==> src/rtl/core_pkg.sv <==
// Shared core definitions: NOP encoding, opcodes, exec types.
// Imported by fetch and decode.
package core_pkg;

  localparam logic [31:0] NOP_WORD   = {3'b111, 29'b0};
  localparam logic [63:0] NOP_BUNDLE = {NOP_WORD, NOP_WORD};

  localparam logic [5:0] OP_ADD    = 6'b000010;
  localparam logic [5:0] OP_SUB    = 6'b000011;
  localparam logic [5:0] OP_RSHIFT = 6'b000100;
  localparam logic [5:0] OP_LSHIFT = 6'b000101;
  localparam logic [5:0] OP_NOP    = 6'b111000;

  typedef enum logic [2:0] {
    ENop,
    EAdd,
    ESub,
    ERshift,
    ELshift
  } exec_type;

endpackage

==> src/rtl/fetch.sv <==
// Instruction-fetch stage: issues BRAM reads, presents {pc, inst}
// to decode, holds on interlock and redirects on branch_flag.
module fetch
  import core_pkg::*;
#(
  parameter int          ADDR_W   = 15,
  parameter logic [31:0] RESET_PC = 32'h0000_0000
) (
  input  logic              clk,
  input  logic              rst,
  input  logic              interlock,
  input  logic              branch_flag,
  input  logic [31:0]       branch_pc,
  output logic              imem_en,
  output logic [ADDR_W-1:0] imem_addr,
  input  logic [63:0]       imem_dout,
  output logic [31:0]       pc,
  output logic [63:0]       inst,
  output logic [31:0]       stall_cnt,
  output logic [31:0]       redirect_cnt
);

  logic [31:0] fpc;
  logic        fl_valid;
  logic [31:0] fl_pc;
  logic        hold_valid;
  logic [63:0] hold_inst;

  // Read request: a redirect issues its target even while stalled
  always_comb begin
    imem_en   = ~rst & (branch_flag | ~interlock);
    imem_addr = branch_flag ? branch_pc[ADDR_W-1:0]
                            : fpc[ADDR_W-1:0];
  end

  // Present NOP when empty, else captured word or live BRAM data
  always_comb begin
    pc   = 32'd0;
    inst = NOP_BUNDLE;
    if (fl_valid) begin
      pc   = fl_pc;
      inst = hold_valid ? hold_inst : imem_dout;
    end
  end

  // Fetch state: redirect beats stall beats sequential advance
  always_ff @(posedge clk or posedge rst) begin
    if (rst) begin
      fpc        <= RESET_PC;
      fl_valid   <= 1'b0;
      fl_pc      <= 32'd0;
      hold_valid <= 1'b0;
      hold_inst  <= NOP_BUNDLE;
    end else if (branch_flag) begin
      fl_pc      <= branch_pc;
      fl_valid   <= 1'b1;
      fpc        <= branch_pc + 32'd1;
      hold_valid <= 1'b0;
    end else if (interlock) begin
      if (fl_valid && !hold_valid) begin
        hold_inst  <= imem_dout;
        hold_valid <= 1'b1;
      end
    end else begin
      fl_pc      <= fpc;
      fl_valid   <= 1'b1;
      fpc        <= fpc + 32'd1;
      hold_valid <= 1'b0;
    end
  end

  // Perf counters; both wrap silently
  always_ff @(posedge clk or posedge rst) begin
    if (rst) begin
      stall_cnt    <= 32'd0;
      redirect_cnt <= 32'd0;
    end else begin
      if (branch_flag)
        redirect_cnt <= redirect_cnt + 32'd1;
      else if (interlock)
        stall_cnt <= stall_cnt + 32'd1;
    end
  end

endmodule

==> config.mk <==
export PLATFORM = ihp-sg13g2
export DESIGN_NAME = fetch
export DESIGN_NICKNAME = d
export VERILOG_FILES = /design/src/rtl/core_pkg.sv /design/src/rtl/fetch.sv
export SDC_FILE = /design/constraint.sdc
export NUM_CORES = 1
export LEC_CHECK = 0
export BUFFER_PORTS_ARGS = -buffer_cell sg13g2_buf_4
export CAP_MARGIN = 20
export CORE_AREA = 22 22 218 221
export CTS_CLUSTER_SIZE = 6
export DETAILED_ROUTE_END_ITERATION = 10
export DIE_AREA = 0 0 240 243
export MAX_ROUTING_LAYER = Metal4
export PLACE_DENSITY = 0.77
export SLEW_MARGIN = 20
export SYNTH_ARGS = -nofsm -noshare
export SYNTH_HDL_FRONTEND = slang
export SYNTH_SLANG_ARGS = --single-unit
==> constraint.sdc <==
create_clock -name clk -period 4.3 [get_ports clk]
set_clock_uncertainty 0.1 [all_clocks]
set_input_delay 0.43 -clock clk [delete_from_list [all_inputs] [get_ports clk]]
set_output_delay 0.43 -clock clk [all_outputs]
set_load 0.01 [all_outputs]
==> metrics.md, run 1 <==
| Metric | Value |
|---|---|
| Grt ovf | 0 |
| DRT iter0 DRCs | 424 |
| Critical path required time | 3.77 ns |
| Core area | 38,500 µm² |
| Pins Over Slew Limit | 0 |
| # H-tree levels | 5 |
| GRT Overall Usage | 13.3% |
| Area grow syn2layout | 30.5% |
| Top Ports | 276 |
| Worst slew margin | 81.5% |
| Arrival time at the worst endpoint | 1.94 ns |
| Post-synthesis net count | 1,154 |
| FP Rows | 52 |
| Clock-pin slew on the worst setup and hold paths | 0.03 ns |
| Syn. warnings | 1 |
| Full die area | 58,300 µm² |
| Sequential area share after synthesis | 51.3% |
| DRC viols | 0 |
| Crit end category | output pin |
| Crit path max fanout | 8 |
| Seq cells post-synth | 194 |
| Tmin final | 2.47 ns |
| First-pass GRT wire length | 65.1 mm |
| Vias | 8,490 |
| Global route hottest layer | Metal2 |
| TNS Setup | 0 ns |
| Crit path kind | reg2out |
| Clock Latency Late Sink | 0.37 ns |
| Via density | 6.01 |
| Sink Count | 194 |
| VDD IR max | 0.00548 V |
| # diodes | 0 |
| CTS Root Cell | buf_8 |
| Outcome | finished, violations left |
| Final net count | 1,513 |
| Metal4 usage | 0.0228% |
| Final setup viols | 0 |
| Die Y | 243 µm |
| Mean Syn Cell Area | 17.6 µm² |
| Pre-antenna DRT Iters | 5 |
| Detailed placement HPWL | 34.2 mm |
| Yosys cell types | 31 |
| Max-fanout violation count | 1 |
| PortBufs | 275 |
| Starting density of the core | 48.1% |
| Largest net degree at the start of global routing | 17 |
| Clk buf depth | 3 |
| DR WL/cell | 30.0 µm |
| CP startpoint kind | flop |
| Pwr Total | 5180 µW |
| Cts hold-fix bufs | 0 |
| Max Freq | 405 MHz |
| Share of post-route cells with drive strength above 1 | 23.2% |
| Initial antenna violation count | 0 |
| Clock buffer count from CTS | 49 |
| Cts repair resizes | 0 |
| Tapcells | 0 |
| Metal3 Use GR | 16.3% |
| Die width | 240 µm |
| Routed wire length | 42.4 mm |
| Syn Std Cell Area | 18,500 µm² |
| Power density cells | 214 nW/µm² |
| Antenna Violating Nets Remaining | 0 |
| CTS tree | built |
| Mapped Cells | 1,054 |
| Final Hold Viols | 0 |
| Fin crit share | 57.4% |
| Leakage | 1.09 µW |
| RSZ-0062 raised after global routing | no |
| GRT Metal2 Usage | 22.7% |
| Worst min path class | in2reg |
| Post-CTS setup buffers | 0 |
| Vias in the first global route | 9,186 |
| Worst-margin pin slew | 0.464 ns |
| GPL Wtd Cong | 0.769 |
| Failing checks | fanout limit |
| Maxcap violations | 0 |
[power by group]
part           internal, µW  switching (µW)
Sequential             2710             113
Clock                  1110             552
Combinational           389             314
[critical path: stages (launching register included)]
cell and delay [ns]:
dfrbpq_1 0.18, inv_1 0.13, buf_1 0.17, buf_1 0.21
buf_1 0.20, buf_1 0.17, buf_1 0.19, nand2_1 0.09
a21oi_1 0.11, buf_4 0.13
[final timing paths]
check / from / to / slack, ns / depth (start not counted)
max in group asynchronous: rst / stall_cnt[25] / 2.61 / 7
setup reg to reg: redirect_cnt[0] / redirect_cnt[31] / 2.10 / 6
setup / recovery: hold_valid / inst[4] / 1.83 / 9
hold / removal: imem_dout[29] / hold_inst[29] / 0.12 / 2
hold reg to reg: stall_cnt[31] / stall_cnt[31] / 0.19 / 1
min in group asynchronous: rst / fpc[13] / 0.45 / 3
[layer usage]
metal   part of all wire, %  routed length, µm
Metal4                  1.2                488
Metal5                    0                  0
Metal2                   51              21500
Metal3                   48              20400
[kinds of logic after synthesis]
group / Yosys count / share of synthesized area, %
AOI/OAI and AO/OA: 139 / 6.96
xor gates and xnor gates: 107 / 8.38
buffers and inverters: 98 / 4.09
DFF: 194 / 51.3
muxes: 104 / 10.2
and+or+nand+nor: 412 / 19.1
[cell type report]
| cell class | instances | area [µm²] |
|---|---|---|
| clock inverter | 2 | 10.9 |
| inverter | 24 | 131 |
| multi-input combinational | 762 | 8260 |
| fill | 1901 | 14300 |
| timing repair buffer | 382 | 4770 |
| clock buffer | 49 | 1500 |
| sequential | 194 | 9500 |
[Yosys cell counts]
cell type  count  area (µm²)
a21o_1         5        63.5
a21oi_1       95         862
a221oi_1       1        14.5
a22oi_1        3        32.5
and2_1        48         435
and3_1         6        76.2
and4_1         9         131
buf_1         67         486
buf_16         2        90.7
buf_2          4        36.3
buf_4          1        14.5
dfrbpq_1     194        9500
inv_1         24         131
mux2_1       104        1890
nand2_1      197        1430
nand2_2        1        10.9
nand2b_1       8        72.6
nand3_1       28         254
nand3b_1       6        76.2
nand4_1       18         196
nor2_1        36         261
nor2b_1        8        72.6
nor3_1        17         154
nor4_1        21         229
nor4_2         3        65.3
o21ai_1       35         318
or2_1          2        18.1
or3_1          3        38.1
or4_1          1        14.5
xnor2_1       62         900
xor2_1        45         653
[placed cells by master (no fill, tap or decap)]
cell type / count
o21ai_1: 35
nand3b_1: 6
nand2b_1: 8
dfrbpq_1: 194
nand2_2: 1
nand3_1: 28
a221oi_1: 1
a21oi_1: 95
xnor2_1: 62
nor4_2: 3
or4_1: 1
buf_4: 275
xor2_1: 45
and2_1: 48
and4_1: 9
nand2_1: 197
nor2b_1: 8
mux2_1: 104
or2_1: 2
a22oi_1: 3
buf_16: 16
buf_8: 33
nor3_1: 17
nand4_1: 18
buf_1: 107
or3_1: 3
nor4_1: 21
and3_1: 6
a21o_1: 5
nor2_1: 36
inv_1: 26
[state kept, by name, summed over array words and instances, names as in the netlist]
signal        flops
redirect_cnt     32
fpc              32
hold_inst        64
fl_pc            32
fl_valid          1
stall_cnt        32
hold_valid        1
[through the flow]
step | instances | hold WS, ns | cell area (µm²) | utilization [%] | setup slack (ns)
2_1_floorplan | 1054 | 0.162 | 18500 | - | 0.272
4_1_cts | 1413 | 0.0885 | 24200 | 62.8 | 1.83
5_1_grt | 1413 | 0.0873 | 24200 | 62.8 | 1.68
6_report | 1413 | 0.117 | 24200 | 62.8 | 1.83
3_3_place_gp | 1362 | 0.179 | 22700 | 58.9 | 1.77
3_5_place_dp | 1362 | 0.179 | 22700 | 58.9 | 1.68
Power figures use the tool's default switching activity.
==> run 2, diff against run 1 <==
--- a/config.mk
+++ b/config.mk
@@ -7,12 +7,12 @@
 export LEC_CHECK = 0
 export BUFFER_PORTS_ARGS = -buffer_cell sg13g2_buf_4
 export CAP_MARGIN = 20
-export CORE_AREA = 22 22 218 221
+export CORE_AREA = 22 22 207 210
 export CTS_CLUSTER_SIZE = 6
 export DETAILED_ROUTE_END_ITERATION = 10
-export DIE_AREA = 0 0 240 243
+export DIE_AREA = 0 0 229 232
 export MAX_ROUTING_LAYER = Metal4
-export PLACE_DENSITY = 0.77
+export PLACE_DENSITY = 0.82
 export SLEW_MARGIN = 20
 export SYNTH_ARGS = -nofsm -noshare
 export SYNTH_HDL_FRONTEND = slang
==> constraint.sdc (replaced) <==
create_clock -name clk -period 2.3 [get_ports clk]
set_clock_uncertainty 0.1 [all_clocks]
set_input_delay 0.23 -clock clk [delete_from_list [all_inputs] [get_ports clk]]
set_output_delay 0.23 -clock clk [all_outputs]
set_load 0.01 [all_outputs]
==> run 2 against run 1 <==
The run still ends with fanout limit unresolved. Count of clock-buffer cells in the layout stayed put. Die area is 8.9% lower. First-iteration DRC count is 48% higher. Utilization is 12 points higher. Clock power is 88% higher. Via count is 11% higher. Flip-flop and latch count stayed put. Routed wire length is 16% higher. Sequential power is 87% higher. Setup slack worse by 1.7 ns. Critical endpoint is now redirect_cnt[30]. Largest cell class unchanged. Highest routed layer unchanged.
==> metrics.md, run 2 (synthesis gave the netlist of run 1 again) <==
| Metric | Value |
|---|---|
| Outcome | finished, violations left |
| Commonest non-fill, non-tap cells in the layout | buf_4, nand2_1, dfrbpq_1 |
| Routed wire length | 49.0 mm |
| Max-fanout violation count | 1 |
| Commonest non-fill, non-tap cell in the layout | buf_4 |
| Final net count | 1,618 |
| Antenna Violating Nets Remaining | 0 |
| # diodes | 0 |
| WHS Path Cells | 4 |
| Leakage | 0.795 µW |
| DR WL/cell | 32.3 µm |
| Pwr Total | 9840 µW |
| # H-tree levels | 5 |
| # placed instances | 1,385 |
| Critical path required time | 2.44 ns |
| Clock buffer count from CTS | 49 |
| Worst hold endpoint | fpc[2] |
| Crit end category | flop |
| Largest net degree at the start of global routing | 17 |
| TNS Setup | 0 ns |
| Full die area | 53,100 µm² |
| Flop2flop setup slack | 0.13 ns |
| Die width | 229 µm |
| Core area | 34,200 µm² |
| Worst reg2reg endpoint | redirect_cnt[30] |
| Arrival time at the worst endpoint | 2.32 ns |
| CP top delay family | simple AND/OR/NAND/NOR gates |
| Worst-margin pin slew | 0.448 ns |
| CP startpoint kind | flop |
| Tapcells | 0 |
| Crit path max fanout | 6 |
| Initial antenna violation count | 0 |
| Grt ovf | 0 |
| Failing checks | fanout limit |
| Tmin final | 2.17 ns |
| CP max stage cell | nor4_2 |
| Vias in the first global route | 9,787 |
| Critical-path cell list | nand4_1, nor4_2, nand4_1, nor4_2, nand3_1, xnor2_1 |
| Clk buf depth | 3 |
| Detailed placement HPWL | 34.3 mm |
| CTS tree | built |
| FF-to-FF Start | redirect_cnt[0] |
| Via density | 6.23 |
| Fin crit share | 94.4% |
| FP Rows | 49 |
| Clock Latency Late Sink | 0.38 ns |
| Worst min path class | in2reg |
| RSZ-0062 raised after global routing | no |
| Top Ports | 276 |
| Max Freq | 461 MHz |
| GPL Wtd Cong | 0.756 |
| CP max stage delay | 0.38 ns |
| Buffers & Inverters on Critical Path | 0 |
| VDD IR max | 0.00760 V |
| Sink Count | 194 |
| Hold_sp | branch_pc[2] |
| Largest reg by FF count | hold_inst |
| Pre-antenna DRT Iters | 5 |
| Worst slew margin | 82.1% |
| PortBufs | 275 |
| Share of post-route cells with drive strength above 1 | 22.1% |
| DRT iter0 DRCs | 626 |
| Crit path kind | reg2reg |
| Final Hold Viols | 0 |
| GRT Overall Usage | 16.5% |
| Final setup viols | 0 |
| CTS Root Cell | buf_8 |
| Area grow syn2layout | 38.7% |
| DRC viols | 0 |
| Pins Over Slew Limit | 0 |
| Max FFs per register | 64 |
| First-pass GRT wire length | 73.5 mm |
| Vias | 9,464 |
| R2R cell count | 6 |
| Power density cells | 383 nW/µm² |
| Maxcap violations | 0 |
| Finished Layout Cells | 1,518 |
| Die Y | 232 µm |
| Starting density of the core | 54.1% |
| Fill cells | 1,304 |
| Clock-pin slew on the worst setup and hold paths | 0.03 ns |
[run 2: cell count changes in the layout (fill, tap and decap cells not counted)]
cell / change
dlygate4sd3_1: +82
buf_1: +16
buf_2: +7
inv_1: -1
inv_2: +1
[run 2: timing repair]
item	CTS	global route
resized for setup	0	0
hold buffers	82	0
hold endpoints to repair	84	0
setup buffers	0	0
[run 2: worst max-delay path by stage]
stage	to	from	slack, ns	cells past startpoint
final	redirect_cnt[30]	redirect_cnt[0]	0.13	6
after global routing	redirect_cnt[30]	redirect_cnt[0]	0.02	6
after CTS	redirect_cnt[28]	redirect_cnt[0]	0.28	6
after detailed placement	fpc[26]	branch_flag	0.24	11
after global placement	fpc[22]	branch_flag	0.29	10
after floorplan	fl_pc[0]	rst	0.09	1
[run 2: report_power, final]
part           switching [µW]  internal [µW]
Sequential                214           5060
Combinational             638            809
Clock                    1050           2070
[run 2: tightest hold or removal path: cells and delay by family]
family,cells,cell delay (ns)
xor+xnor,1,0.07
compound gates,1,0.04
simple gates,1,0.04
buf+inv,1,0.07
[run 2: metrics by stage]
step / utilization (%) / worst slack, ns / hold slack (ns) / cell area [µm²]
after floorplan: - / 0.0908 / 0.162 / 18500
after global placement: 66.8 / 0.290 / 0.179 / 22800
after detailed placement: 66.8 / 0.242 / 0.184 / 22800
after CTS: 75.1 / 0.285 / 0.00258 / 25700
after global routing: 75.1 / 0.0239 / 0.0150 / 25700
final: 75.1 / 0.129 / 0.0178 / 25700
[run 2: metal layers]
layer,vias to the layer above,GRT usage (%),routed length [µm]
Metal1,4653,-,-
Metal2,4465,30.6,25700
Metal3,346,17.9,21200
Metal4,0,0.699,2070
Metal5,-,-,0
[run 2: cell type report]
cell class                 count  area, µm²  share of cell area, %
sequential                   194       9500                   37.0
timing repair buffer         487       6290                   24.5
inverter                      24        132                  0.515
clock inverter                 2       10.9                 0.0424
multi-input combinational    762       8260                   32.2
clock buffer                  49       1500                   5.85
